$ cat src/rtl/seg7_pkg.sv
// Shared definitions for 7-segment display users.
// Glyph table (active-low, bit order a..g), dash glyph and scan phase.
package seg7_pkg;

   typedef enum logic {BLANK, DRIVE} phase_t;

   localparam logic [0:6] DASH = 7'b1111110;

   localparam logic [0:6] GLYPH [16] = '{
      7'b0000001,  // 0
      7'b1001111,  // 1
      7'b0010010,  // 2
      7'b0000110,  // 3
      7'b1001100,  // 4
      7'b0100100,  // 5
      7'b0100000,  // 6
      7'b0001111,  // 7
      7'b0000000,  // 8
      7'b0000100,  // 9
      7'b0001000,  // A
      7'b1100000,  // b
      7'b0110001,  // C
      7'b1000010,  // d
      7'b0110000,  // E
      7'b0111000   // F
   };

endpackage

$ cat src/rtl/seg7_decode.sv
// Nibble to active-low segment pattern (a..g).
// Decimal mode renders 10..15 as a dash.
module seg7_decode
   import seg7_pkg::*;
(
   input  logic [3:0] nibble,
   input  logic       mode,
   output logic [0:6] segment
);

   // table lookup with dash override for non-decimal nibbles
   always_comb begin
      segment = GLYPH[nibble];
      if (mode && (nibble > 4'd9))
         segment = DASH;
   end

endmodule

$ cat src/rtl/seg7_scan_driver.sv
// Time-multiplexed N-digit common-anode 7-segment scan driver.
// Optional macro SEG7_LZ_BLANK_EN enables leading-zero blanking.
module seg7_scan_driver
   import seg7_pkg::*;
#(
   parameter int NUM_DIGITS   = 4,
   parameter int REFRESH_DIV  = 25000,
   parameter int BLANK_CYCLES = 64
) (
   input  logic                    clk,
   input  logic                    i_reset,
   input  logic [4*NUM_DIGITS-1:0] i_value,
   input  logic [NUM_DIGITS-1:0]   i_dot,
   input  logic                    i_load,
   input  logic                    i_mode,
   output logic [0:6]              o_segment_enable,
   output logic [0:NUM_DIGITS-1]   o_display_enable,
   output logic                    o_dot_enable,
   output logic                    o_frame_start
);

   localparam int SW = $clog2(REFRESH_DIV);
   localparam int DW = (NUM_DIGITS > 1) ? $clog2(NUM_DIGITS) : 1;
   localparam int VW = 4 * NUM_DIGITS;
   localparam logic [SW-1:0] SLOT_LAST  = SW'(REFRESH_DIV - 1);
   localparam logic [SW-1:0] BLANK_END  = SW'(BLANK_CYCLES);
   localparam logic [DW-1:0] DIGIT_LAST = DW'(NUM_DIGITS - 1);

   logic [VW-1:0]         pend_value;
   logic [NUM_DIGITS-1:0] pend_dot;
   logic [VW-1:0]         shown_value;
   logic [NUM_DIGITS-1:0] shown_dot;
   logic [SW-1:0]         slot_cnt;
   logic [DW-1:0]         digit_idx;

   logic                  slot_wrap;
   logic                  frame_wrap;
   phase_t                phase;
   logic [3:0]            nibble;
   logic                  dot;
   logic [0:6]            glyph;
   logic                  lz_blank;

   logic [0:6]            seg_nxt;
   logic [0:NUM_DIGITS-1] disp_nxt;
   logic                  dot_nxt;

   assign slot_wrap  = (slot_cnt == SLOT_LAST);
   assign frame_wrap = slot_wrap && (digit_idx == DIGIT_LAST);
   assign phase      = (slot_cnt < BLANK_END) ? BLANK : DRIVE;

   // slot counter and digit index
   always_ff @(posedge clk) begin
      if (i_reset) begin
         slot_cnt  <= '0;
         digit_idx <= '0;
      end else begin
         slot_cnt <= slot_wrap ? '0 : slot_cnt + 1'b1;
         if (slot_wrap)
            digit_idx <= (digit_idx == DIGIT_LAST) ? '0 : digit_idx + 1'b1;
      end
   end

   // pending capture and frame-synchronous commit to shown
   always_ff @(posedge clk) begin
      if (i_reset) begin
         pend_value  <= '0;
         pend_dot    <= '0;
         shown_value <= '0;
         shown_dot   <= '0;
      end else begin
         if (i_load) begin
            pend_value <= i_value;
            pend_dot   <= i_dot;
         end
         if (frame_wrap) begin
            shown_value <= pend_value;
            shown_dot   <= pend_dot;
         end
      end
   end

   // pick the nibble and dot of the digit being scanned
   always_comb begin
      nibble = '0;
      dot    = 1'b0;
      for (int k = 0; k < NUM_DIGITS; k++) begin
         if (digit_idx == DW'(k)) begin
            nibble = shown_value[4*k +: 4];
            dot    = shown_dot[k];
         end
      end
   end

`ifdef SEG7_LZ_BLANK_EN
   logic [DW-1:0] hi_idx;

   // digits above the highest nonzero nibble are blank; digit 0 never is
   always_comb begin
      hi_idx = '0;
      for (int k = 0; k < NUM_DIGITS; k++) begin
         if (shown_value[4*k +: 4] != 4'd0)
            hi_idx = DW'(k);
      end
      lz_blank = (digit_idx > hi_idx);
   end
`else
   assign lz_blank = 1'b0;
`endif

   seg7_decode u_decode (
      .nibble  (nibble),
      .mode    (i_mode),
      .segment (glyph)
   );

   // next output pattern from phase, digit and blanking
   always_comb begin
      seg_nxt  = '1;
      disp_nxt = '1;
      dot_nxt  = 1'b1;
      if (phase == DRIVE) begin
         if (!lz_blank) begin
            disp_nxt[digit_idx] = 1'b0;
            seg_nxt             = glyph;
            dot_nxt             = ~dot;
         end else if (dot) begin
            disp_nxt[digit_idx] = 1'b0;
            dot_nxt             = 1'b0;
         end
      end
   end

   // registered outputs
   always_ff @(posedge clk) begin
      if (i_reset) begin
         o_segment_enable <= '1;
         o_display_enable <= '1;
         o_dot_enable     <= 1'b1;
         o_frame_start    <= 1'b0;
      end else begin
         o_segment_enable <= seg_nxt;
         o_display_enable <= disp_nxt;
         o_dot_enable     <= dot_nxt;
         o_frame_start    <= (slot_cnt == '0) && (digit_idx == '0);
      end
   end

endmodule

$ cat config.mk
export PLATFORM = asap7
export DESIGN_NAME = seg7_scan_driver
export DESIGN_NICKNAME = d
export VERILOG_FILES = /design/src/rtl/seg7_pkg.sv /design/src/rtl/seg7_decode.sv /design/src/rtl/seg7_scan_driver.sv
export SDC_FILE = /design/constraint.sdc
export NUM_CORES = 1
export LEC_CHECK = 0
export BUFFER_PORTS_ARGS = -buffer_cell BUFx4_ASAP7_75t_R
export CAP_MARGIN = 10
export CORE_ASPECT_RATIO = 1.1
export CORE_UTILIZATION = 59
export CORNER = WC
export CTS_CLUSTER_DIAMETER = 5
export DETAILED_ROUTE_END_ITERATION = 8
export PLACE_DENSITY = 0.79
export SYNTH_ARGS = -nofsm -noshare
export SYNTH_HDL_FRONTEND = slang
export SYNTH_SLANG_ARGS = --single-unit
$ cat constraint.sdc
# times in ps, capacitances in fF
create_clock -name clk -period 600 [get_ports clk]
set_input_delay 180 -clock clk [delete_from_list [all_inputs] [get_ports clk]]
set_output_delay 180 -clock clk [all_outputs]
set_load 1 [all_outputs]
# == After elaboration in Yosys (flattened, before gate mapping) ==
# Memories as Yosys holds them, arrays and structs flattened.
# Index checks and enable logic that the tools add are counted.
# op_classes
reduce_logical,9
n_addsub,2
bitwise,4
mux,14
n_lt_le_gt_ge,5
eq_ne,4
# ops
cell,n
two-way mux 4 bit,4
adder 15 x 1 -> 15 bit (second input constant),1
== test 15 bit (second input constant),1
logical NOT 15 bit,1
less-than comparator 15 x 7 -> 1 bit (second input constant),1
two-way mux 7 bit,2
two-way mux 1 bit,6
greater-or-equal comparator 5 bit (second input constant),1
inverter 4 -> 5 bit,1
== test 2 bit (second input constant),2
greater-than comparator 4 bit (second input constant),1
logical AND 1 bit,4
inverter 4 bit,1
OR reduction 2 bit,2
greater-or-equal comparator 3 bit (second input constant),1
less-than comparator 3 x 1 -> 1 bit (second input constant),1
inverter 2 -> 3 bit,1
OR reduction 3 bit,1
adder 2 x 1 -> 2 bit (second input constant),1
demux 1 bit (select 2 bit),1
== test 2 x 1 -> 1 bit (second input constant),1
logical NOT 2 bit,1
two-way mux 2 bit,1
inverter 1 bit,1
# totals
input_bits,24
register_bits,70
rom_bits,112
mem_count,1
# mem_list
name,words,word_bits,read_ports,rd_clocked_by_memory_dff,write_ports,line_no,rtl
(name not given),16,7,1,0,0,seg7_decode.sv:13,segment = GLYPH[nibble];

# == Longest topological paths before layout ==
# Gate-level depths: netlist (run 1).
# logic_depth
depth_word,10
depth_mapped,8
depth_no_buf,5

# == Cells and area by module ==
# A second synthesis (run 1) with hierarchy kept.
# hier_totals
hier_cells,392
hier_area_um2,50.257
# by_module_without_submodules
mod,area_each_um2,instances,seq_area_each_um2,cells_per_inst
seg7_scan_driver,45.869,1,20.412,346
seg7_decode,4.389,1,0.000,46

# == Worst setup path after synthesis (run 1) ==
# OpenSTA, ideal clock, no wires.
# synth_path
kind,reg-to-reg
from,register slot_cnt[1]
to,register slot_cnt[14]
period_less_slack_ps,470.9
t_arrival_ps,443.2
setup_slack_ps,129.1
required_time_ps,572.4
stages_incl_launch_ff,6
setup_time_ps,27.6
cell_sequence,DFFHQNx1 OR5x1 OR5x1 OR4x1 XOR2x2 AND2x4
# synth_between
elab_chain_len,2
word_cells_on_any_way,3
cone_classes,add/sub: 1; eq/ne: 1; reduce/logical: 1
# synth_lines
item,line_no,rtl
"start, declared",seg7_scan_driver.sv:33,logic [SW-1:0] slot_cnt;
"start signal, assigned",seg7_scan_driver.sv:58,slot_cnt <= slot_wrap ? '0 : slot_cnt + 1'b1;
"parallel branches: the longest is 2 deep, another holds adder 15 x 1 -> 15 bit",--,
# Several ways; the timed one is not identified.
# A chain may end at the register's enable or synchronous reset.

# == Worst setup path after layout (run 1) ==
# Ends and elaborated chain as after synthesis.

==> run metrics, run 1 <==
status=complete, no violations; minimum clock period=494 ps; largest net degree at the start of global routing=42; first-pass GRT wire length=1170 microns; mean area per synthesized cell=0.130 sq um; WL per Instance=approximately 1.5 microns; Clk Latency, worst-skew pair=97 ps; post-route design area=54.0 sq um; Inserted Diodes=0; Worst slew margin=26.0%; num ports=37; crit path max fanout=6; #FFs+latches synth=70; GPL Wtd Cong=0.605; Synth-to-Final Area Change=6.66%; min-delay worst type=flop to flop; Pwr Density=3830 nW/um^2; CP max stage cell=DFFHQNx1; Largest stage delay, worst path=between 100 and 150 ps; CP most frequent cell=OR5x1; clk slew on worst S/H paths=57 ps; Setup Slack @ Placement=~120 ps; clk sinks=70; Initial Utilization=60.8%; vias in the first global route=2743; cts repair resizes=0; Fin Setup TNS=0 ps; # hold bufs at CTS=0; Fmax achieved=roughly 2 GHz; die height=11.7 microns; layout cell share with drive strength beyond 1=38.9%; Fillers=435; RSZ-0062 raised after global routing=false; Core ar.=83.2 sq um; overall power=206 uW; TritonCTS clock tree=built; drt via density=6.28; via count=2847; Post-CTS Setup Inserts=0; Final Util=64.9%; critical path class=flop to flop; max-slew violation count=0; cts bufs inserted=9; clock skew=~10 ps; GRT Residual Overflow=0; Clock Tree Buf Depth=2; Final WS setup=106 ps; # port buffers=36; post-synthesis sequential area ratio=40.3%; Worst Tran Pin Value=between 200 and 250 ps; DR WL M3=326 microns; # setup viols final=0; Mapped Cells=about 390; Root Driver=BUFx2; CP top delay family=simple AND/OR/NAND/NOR gates; critical path required time=roughly 680 ps; syn_nets=412; storage element area=20.4 sq um; WL final=~670 microns; final period utilization=82.4%; Worst Setup End Kind=flop; Ys Warns=1; DR iter-0 viols=72; startpoint class of the critical path=flop; synthesized cell area=between 50 and 60 sq um; DR pass1 iterations=4; max_cap viols=0; top layer reached by signal wires=M5; Detailed Place HPWL=around 500 microns; Die Wd=around 11 microns; multi-input logic area=23.9 sq um; row cnt=35; Cell Chain, Critical Path=OR5x1, OR5x1, OR4x1, XOR2x2, AND2x4; Yosys cell types=33; final-report hold violation count=0; Worst Path Arrival=572 ps; CTS HTree Levels=3; die area=about 130 sq um; placed inst area=52.1 sq um; GRT Resource Usage Total=~7.0%; DRC=0; Bufs and invs on worst path=0; nets=402; VDD IR max=1180 uV; WL M4=47 microns; leakage=around 0.70 uW; wl on M2=275 microns; DRT antenna net count=0
worst reg2reg max path: stages (launching register included):
cell and delay, ps:
DFFHQNx1 120, OR5x1 101, OR5x1 100, OR4x1 72
XOR2x2 55, AND2x4 26
metrics by stage:
stage          cells  hold slack (ps)
2_1_floorplan    388             97.4
3_3_place_gp     437              101
3_5_place_dp     437              101
4_1_cts          453              101
5_1_grt          453             97.7
6_report         453              101
cell usage in the layout (no fill, tap or decap), drive strengths merged:
master	instances
AOI211	5
OA211	48
NAND2	56
AND4	2
XNOR2	2
OR4	4
OAI21	7
AO21	9
AND2	17
OR5	2
AO221	3
AND5	4
OR3	6
AO211	7
BUF	53
NOR3	2
OAI22	2
AOI221	1
NOR2	6
AND3	14
AO22	1
OA21	4
XOR2	3
DFFHQN	70
OR2	8
INV	44
AO32	1
AO31	2
cell families after synthesis:
| group | after synthesis | synth area share, % |
|---|---|---|
| xor+xnor | 5 | 1.58 |
| compound gates | 90 | 23.2 |
| simple gates | 121 | 22.3 |
| buf+inv | 102 | 12.5 |
| flops | 70 | 40.3 |
registers in the layout (all words and copies together), names as in the netlist:
name              count
o_frame_start         1
digit_idx             2
o_dot_enable          1
shown_value          16
shown_dot             4
pend_dot              4
o_display_enable      4
o_segment_enable      7
slot_cnt             15
pend_value           16
report_power, final:
group	leakage, uW	switching [uW]	internal [uW]
Sequential	0.194	2.19	111
Combinational	0.469	4.71	7.37
Clock	0.0338	38.8	42.0
Total	0.697	45.7	160
layer usage:
metal,vias up,global-route usage (%)
M2,1466,15.0
M3,100,13.5
M7,-,0
M1,1262,-
M6,0,0
M4,19,3.20
M5,0,2.44
Yosys cell counts:
master     n  share of area, %
DFFHQNx1  70                40
BUFx2     55               7.9
NAND2x1   55               9.5
OA211x2   48                11
INVx1     42               3.6
AND2x2    16               2.8
AND3x1    14               2.4
AO21x1     9               1.6
OR2x2      8               1.4
AO211x2    7               3.2
OAI21x1    7               1.6
NOR2x1     6               1.0
OR3x1      6               1.0
AOI211x1   5               1.7
BUFx3      4              0.69
OA21x2     4              0.81
OR4x1      4              0.81
AND5x1     3              0.69
AO221x1    3              0.86
XOR2x2     3              0.95
AND4x1     2              0.40
AO31x2     2              0.92
NOR3x1     2              0.63
OAI22x1    2              0.58
OR5x1      2              0.46
XNOR2x2    2              0.63
AND2x4     1              0.29
AND5x2     1              0.58
AO22x1     1              0.26
AO32x1     1              0.23
AOI221x1   1              0.40
BUFx6f     1              0.29
NAND2x2    1              0.29
area by class of cell:
class	instances	share of cell area, %
Clock inverter	2	0.351
Multi-Input combinational cell	216	44.2
Sequential cell	70	37.8
Clock buffer	14	3.21
Tap cell	70	3.78
Timing Repair Buffer	39	7.21
Inverter	42	3.43
final timing paths:
path / cells after the start / end / slack (ps) / startpoint
worst max-delay path: 5 / slot_cnt[14]$_SDFF_PP0_ / 106 / slot_cnt[1]$_SDFF_PP0_
worst min-delay path: 2 / slot_cnt[4]$_SDFF_PP0_ / 101 / slot_cnt[4]$_SDFF_PP0_
worst max register to register: 5 / slot_cnt[14]$_SDFF_PP0_ / 106 / slot_cnt[1]$_SDFF_PP0_
worst min register to register: 2 / slot_cnt[4]$_SDFF_PP0_ / 101 / slot_cnt[4]$_SDFF_PP0_
(Power assumes the default switching activity.)
==> inputs of run 2 (changes only) <==
ABC_AREA = 1   (was default)
clock period = 516 ps   (was 600 ps; I/O delays follow)
==> run 2 against run 1 <==
Against the previous run:
- worst hold slack got worse by 23 ps
- critical path type unchanged
- power grew 19%
- combinational power rose by 56%
- highest routed layer unchanged
- clock-buffer cell count increased by 2
==> run metrics, run 2 <==
#FFs+latches synth=70; grt M2 use=between 10% and 20%; cts bufs inserted=9; Worst Setup End Kind=flop; nets=452; WL final=roughly 730 microns; Root Driver=BUFx2; Pwr Density=4290 nW/um^2; vias in the first global route=3086; Post-CTS Setup Inserts=0; WL per Instance=about 1.4 microns; syn_nets=approximately 410; Detailed Place HPWL=572 microns; synth top area cells=DFFHQNx1, AOI21x1, OAI21x1, OA21x2, INVx1; DR pass1 iterations=3; CP max stage cell=DFFHQNx1; leakage=0.726 uW; GPL Wtd Cong=0.538; Cell Chain, Critical Path=BUFx2, NOR2x1, INVx1, OAI21x1, OAI21x1, AOI21x1, AOI21x1, OAI21x1, NAND2x2; max-slew violation count=0; Synth-to-Final Area Change=14.0%; Cell Int Power=192 uW; M3 global-route usage=between 15 and 20%; # hold bufs at CTS=0; placed inst area=55.1 sq um; sw frac=21.1%; critical path class=flop to flop; Fmax achieved=2.02 GHz; minimum clock period=about 490 ps; GRT Residual Overflow=0; grt M4 use=2.95%; Initial Utilization=~61%; num ports=37; Psw=51.7 uW; Worst slew margin=a little over two fifths; hold path startpoint=shown_value[12]$_SDFFE_PP0P_; layout cell share with drive strength beyond 1=28.9%; RSZ-0062 raised after global routing=false; Mapped Cells=389; Placed Cells=487; CP most frequent cell=OAI21x1; Fillers=roughly 440; Top Registers=pend_value: 16 flops, shown_value: 16 flops, slot_cnt: 15 flops; DRT antenna net count=0; global route hottest layer=M2; clk slew on worst S/H paths=51 ps; Largest stage delay, worst path=roughly 140 ps; # setup viols final=0; non-filler cells, final=503; clk sinks=70; Fin Setup TNS=0 ps; post-synthesis sequential area ratio=40.8%; largest net degree at the start of global routing=42; synthesized cell area=roughly 50 sq um; Synth top area share=40.8%; # port buffers=36; Die Wd=between 10 and 15 microns; Async S/R FF share, synth=0%; critical path required time=between 500 and 600 ps; startpoint class of the critical path=flop; Setup crit start=digit_idx[1]$_SDFFE_PP0P_; CTS HTree Levels=3; first-pass GRT wire length=1300 microns; commonest non-fill, non-tap cell in the layout=DFFHQNx1; Core ar.=82.7 sq um; via count=3109; row cnt=35; Worst Tran Pin Value=187 ps; final-report hold violation count=0; top-count cell post-synth=DFFHQNx1; post-route design area=approximately 57 sq um; cts repair resizes=0; Hold Slack=a little under 80 ps; clock skew=~9.4 ps; Clock power frac=between 30 and 40%; Inserted Diodes=0; Ys Warns=1; Combinational Power Share=8.0%; Clk Latency, worst-skew pair=95 ps; TritonCTS clock tree=built; Worst Path Arrival=567 ps; drt via density=about 6.2; sequential power share=53.1%; min-delay worst type=flop to flop; Reg-to-Reg Start=digit_idx[1]$_SDFFE_PP0P_; status=complete, no violations; die area=126 sq um; DR iter-0 viols=29; Synth Flop Type=DFFHQNx1; DRC=0; die height=11.7 microns; GRT Resource Usage Total=7.98%; Yosys cell types=31; final period utilization=95.7%; Clock Tree Buf Depth=2; mean area per synthesized cell=0.129 sq um; overall power=245 uW; max_cap viols=0; synth cell count leaders=DFFHQNx1, INVx1, OA21x2; crit path max fanout=7; VDD IR max=1250 uV; most frequent cells in the layout=DFFHQNx1, INVx1, OA21x2, AOI21x1, OAI21x1; Yosys top cell by area=DFFHQNx1
[run 2: changes by cell type after synthesis, sizes merged, moves of 10 or more]
cell and delta:
OA21 +37, BUF -41, INV +28, AOI21 +40
NAND3 +10, NAND2 -25, OA211 -48, NOR2 +16
OAI21 +30
[run 2: cells by family (layout without fill, tap and decap cells)]
| logic type | count (synthesis) | after routing | synth area share [%] |
|---|---|---|---|
| xor gates and xnor gates | 1 | 1 | 0.320 |
| AOI/OAI and AO/OA | 128 | 128 | 28.3 |
| buffers and inverters | 89 | 133 | 9.81 |
| DFF | 70 | 70 | 40.8 |
| and+or+nand+nor | 101 | 101 | 20.8 |
[run 2: power by group through the flow]
stage | clock network, uW | registers (uW) | logic, uW
2_1_floorplan | 0 | 135 | 15.0
3_3_place_gp | 0 | 135 | 19.4
3_5_place_dp | 0 | 135 | 19.5
4_1_cts | 96.3 | 130 | 19.7
5_1_grt | 100 | 130 | 20.6
6_report | 95.2 | 130 | 19.6
[run 2: worst paths after layout]
| path | end | slack [ps] | cells past startpoint |
|---|---|---|---|
| max | o_segment_enable[3]$_SDFF_PP1_ | 22 | 9 |
| min | shown_value[12]$_SDFFE_PP0P_ | 77 | 1 |
| max reg2reg | o_segment_enable[3]$_SDFF_PP1_ | 22 | 9 |
| min reg2reg | shown_value[12]$_SDFFE_PP0P_ | 77 | 1 |
[run 2: worst max-delay path: cells and delay by family, from the launching register on]
kind	cells	cell delay, ps
buffers and inverters	2	99
AO/OA/AOI/OAI	5	172
AND/OR/NAND/NOR	2	58
flip-flops	1	141
[run 2: cell type report]
cell class / count / area (sq um) / share of cell area [%]
multi-input cells: 230 / 24.7 / 43.4
repair buffers: 47 / 4.69 / 8.23
clock buffers: 16 / 1.97 / 3.45
inverters: 70 / 3.21 / 5.62
well taps: 70 / 2.04 / 3.58
flip-flops and latches: 70 / 20.4 / 35.8
[run 2: routing by layer]
| layer | wire length, microns | vias to the layer above |
|---|---|---|
| M3 | 366 | 100 |
| M4 | 54 | 29 |
| M6 | 0 | 0 |
| M2 | 285 | 1647 |
| M5 | 23 | 0 |
| M7 | 0 | - |
| M1 | - | 1333 |
[run 2: through the flow]
stage               util (%)  setup WS [ps]
floorplan                  -           83.1
global placement        66.6           43.8
detailed placement      66.6           32.3
CTS                     69.0           23.7
global route            69.0           1.50
finish                  69.0           22.0
==> inputs of run 3 (changes only) <==
GPL_TIMING_DRIVEN = 0   (was default)
MAX_ROUTING_LAYER = M5   (was default)
==> run 3 against run 2 <==
Against the previous run:
- non-clock buffer count increased by 7
- combinational power rose by 3%
- critical path depth shrank 2
- core utilization is 1.1 points higher
- first-iteration DRC count up 110%
- highest routed layer unchanged
==> run metrics, run 3 (same netlist as run 2, synthesis figures left out) <==
minimum clock period=~470 ps; Die Wd=10.8 microns; max_cap viols=0; Initial Utilization=approximately 61%; layout cell share with drive strength beyond 1=29.6%; Clock Tree Buf Depth=2; # setup viols final=0; Post-CTS Setup Inserts=0; placed inst area=55.7 sq um; Reg-to-Reg Start=slot_cnt[0]$_SDFF_PP0_; num ports=37; drt via density=6.07; hold path startpoint=shown_value[15]$_SDFFE_PP0P_; Worst Tran Pin Value=141 ps; CP max stage cell=DFFHQNx1; Worst path depth=7; Cell Chain, Critical Path=NOR3x1, NAND2x1, NOR2x1, NAND3x1, BUFx2, OAI21x1, AOI21x1; via count=3092; Final Util=between 70% and 80%; storage element area=20.4 sq um; WL final=approximately 730 microns; nets=between 400 and 500; Root Driver=BUFx2; die height=approximately 12 microns; post-route design area=58.0 sq um; Worst slew margin=56.0%; cts repair resizes=0; Pwr Density=4530 nW/um^2; critical path class=flop to flop; # port buffers=35; Fmax achieved=2.14 GHz; cts bufs inserted=9; Setup crit start=slot_cnt[0]$_SDFF_PP0_; leakage=between 0.7 and 0.8 uW; TritonCTS clock tree=built; critical path required time=~590 ps; vias in the first global route=3036; Fillers=around 460; Worst Path Arrival=539 ps; Final WS setup=47.8 ps; DRT antenna net count=0; GRT Resource Usage Total=10.2%; DR iter-0 viols=61; CTS HTree Levels=3; status=complete, no violations; Register-to-Register Path Depth=7; RSZ-0062 raised after global routing=false; WL per Instance=1.42 microns; first-pass GRT wire length=1280 microns; commonest non-fill, non-tap cell in the layout=DFFHQNx1; largest net degree at the start of global routing=13; die area=126 sq um; Core ar.=a little over 80 sq um; clk slew on worst S/H paths=55 ps; final period utilization=about nine tenths; Bufs and invs on worst path=1; DRC=0; final-report hold violation count=0; row cnt=35; Top Registers=pend_value: 16 flops, shown_value: 16 flops, slot_cnt: 15 flops; DR pass1 iterations=3; Largest stage delay, worst path=between 100 and 150 ps; Clk Latency, worst-skew pair=97 ps; WHS Path Cells=1; clock skew=10.1 ps; startpoint class of the critical path=flop; GPL Wtd Cong=0.569; Fin Setup TNS=0 ps; multi-input logic area=24.7 sq um; Setup Slack @ Placement=58.9 ps; VDD IR max=1800 uV; clk sinks=70; most frequent cells in the layout=DFFHQNx1, INVx1, OA21x2, AOI21x1, OAI21x1; min-delay worst type=flop to flop; Detailed Place HPWL=574 microns; GRT Residual Overflow=0; Synth-to-Final Area Change=15.8%; crit path max fanout=10; Inserted Diodes=0; CP top delay family=simple AND/OR/NAND/NOR gates; max-slew violation count=0; Worst Setup End Kind=flop; # hold bufs at CTS=0
==> run 3: final cells by class <==
cell class	instances	share of cell area, %
clock buffers	13	3.75
clock inverters	2	0.251
multi-input cells	230	42.7
repair buffers	35	6.16
flip-flops and latches	70	35.2
plain buffers	19	2.97
inverters	70	5.51
well taps	70	3.52
==> run 3: path summary, 6_finish.rpt <==
check / endpoint / slack (ps)
worst max-delay path: shown_value[8]$_SDFFE_PP0P_ / 48
worst min-delay path: shown_value[15]$_SDFFE_PP0P_ / 77
worst max register to register: shown_value[8]$_SDFFE_PP0P_ / 48
worst min register to register: shown_value[15]$_SDFFE_PP0P_ / 77
==> run 3: report_power, final <==
part,leakage (uW),total (uW),internal [uW],switching [uW]
Clock,0.0446,113,66.9,45.7
Combinational,0.508,20.2,10.8,8.84
Sequential,0.193,130,128,1.26
Total,0.746,263,206,55.8
==> run 3: worst register-to-register path, delay by kind of cell, from the launching register on <==
family | cells | stage delay [ps]
and+or+nand+nor | 4 | 200
buffers and inverters | 1 | 75
AOI/OAI and AO/OA | 2 | 53
DFF | 1 | 116
==> run 3: layer usage <==
| metal | GRT usage, % | vias to the layer above | routed length (microns) |
|---|---|---|---|
| M2 | 16.7 | 1640 | 296 |
| M6 | - | 0 | 0 |
| M7 | - | - | 0 |
| M5 | 2.42 | 0 | 20 |
| M4 | 2.48 | 22 | 36 |
| M3 | 16.5 | 84 | 372 |
| M1 | - | 1346 | - |
==> run 3: stage by stage <==
step           hold WS, ps  cells  power, uW
6_report              77.0    509        263
5_1_grt               79.7    509        269
4_1_cts               76.8    509        263
3_5_place_dp          77.6    494        155
3_3_place_gp          77.2    494        155
2_1_floorplan         74.6    389        150
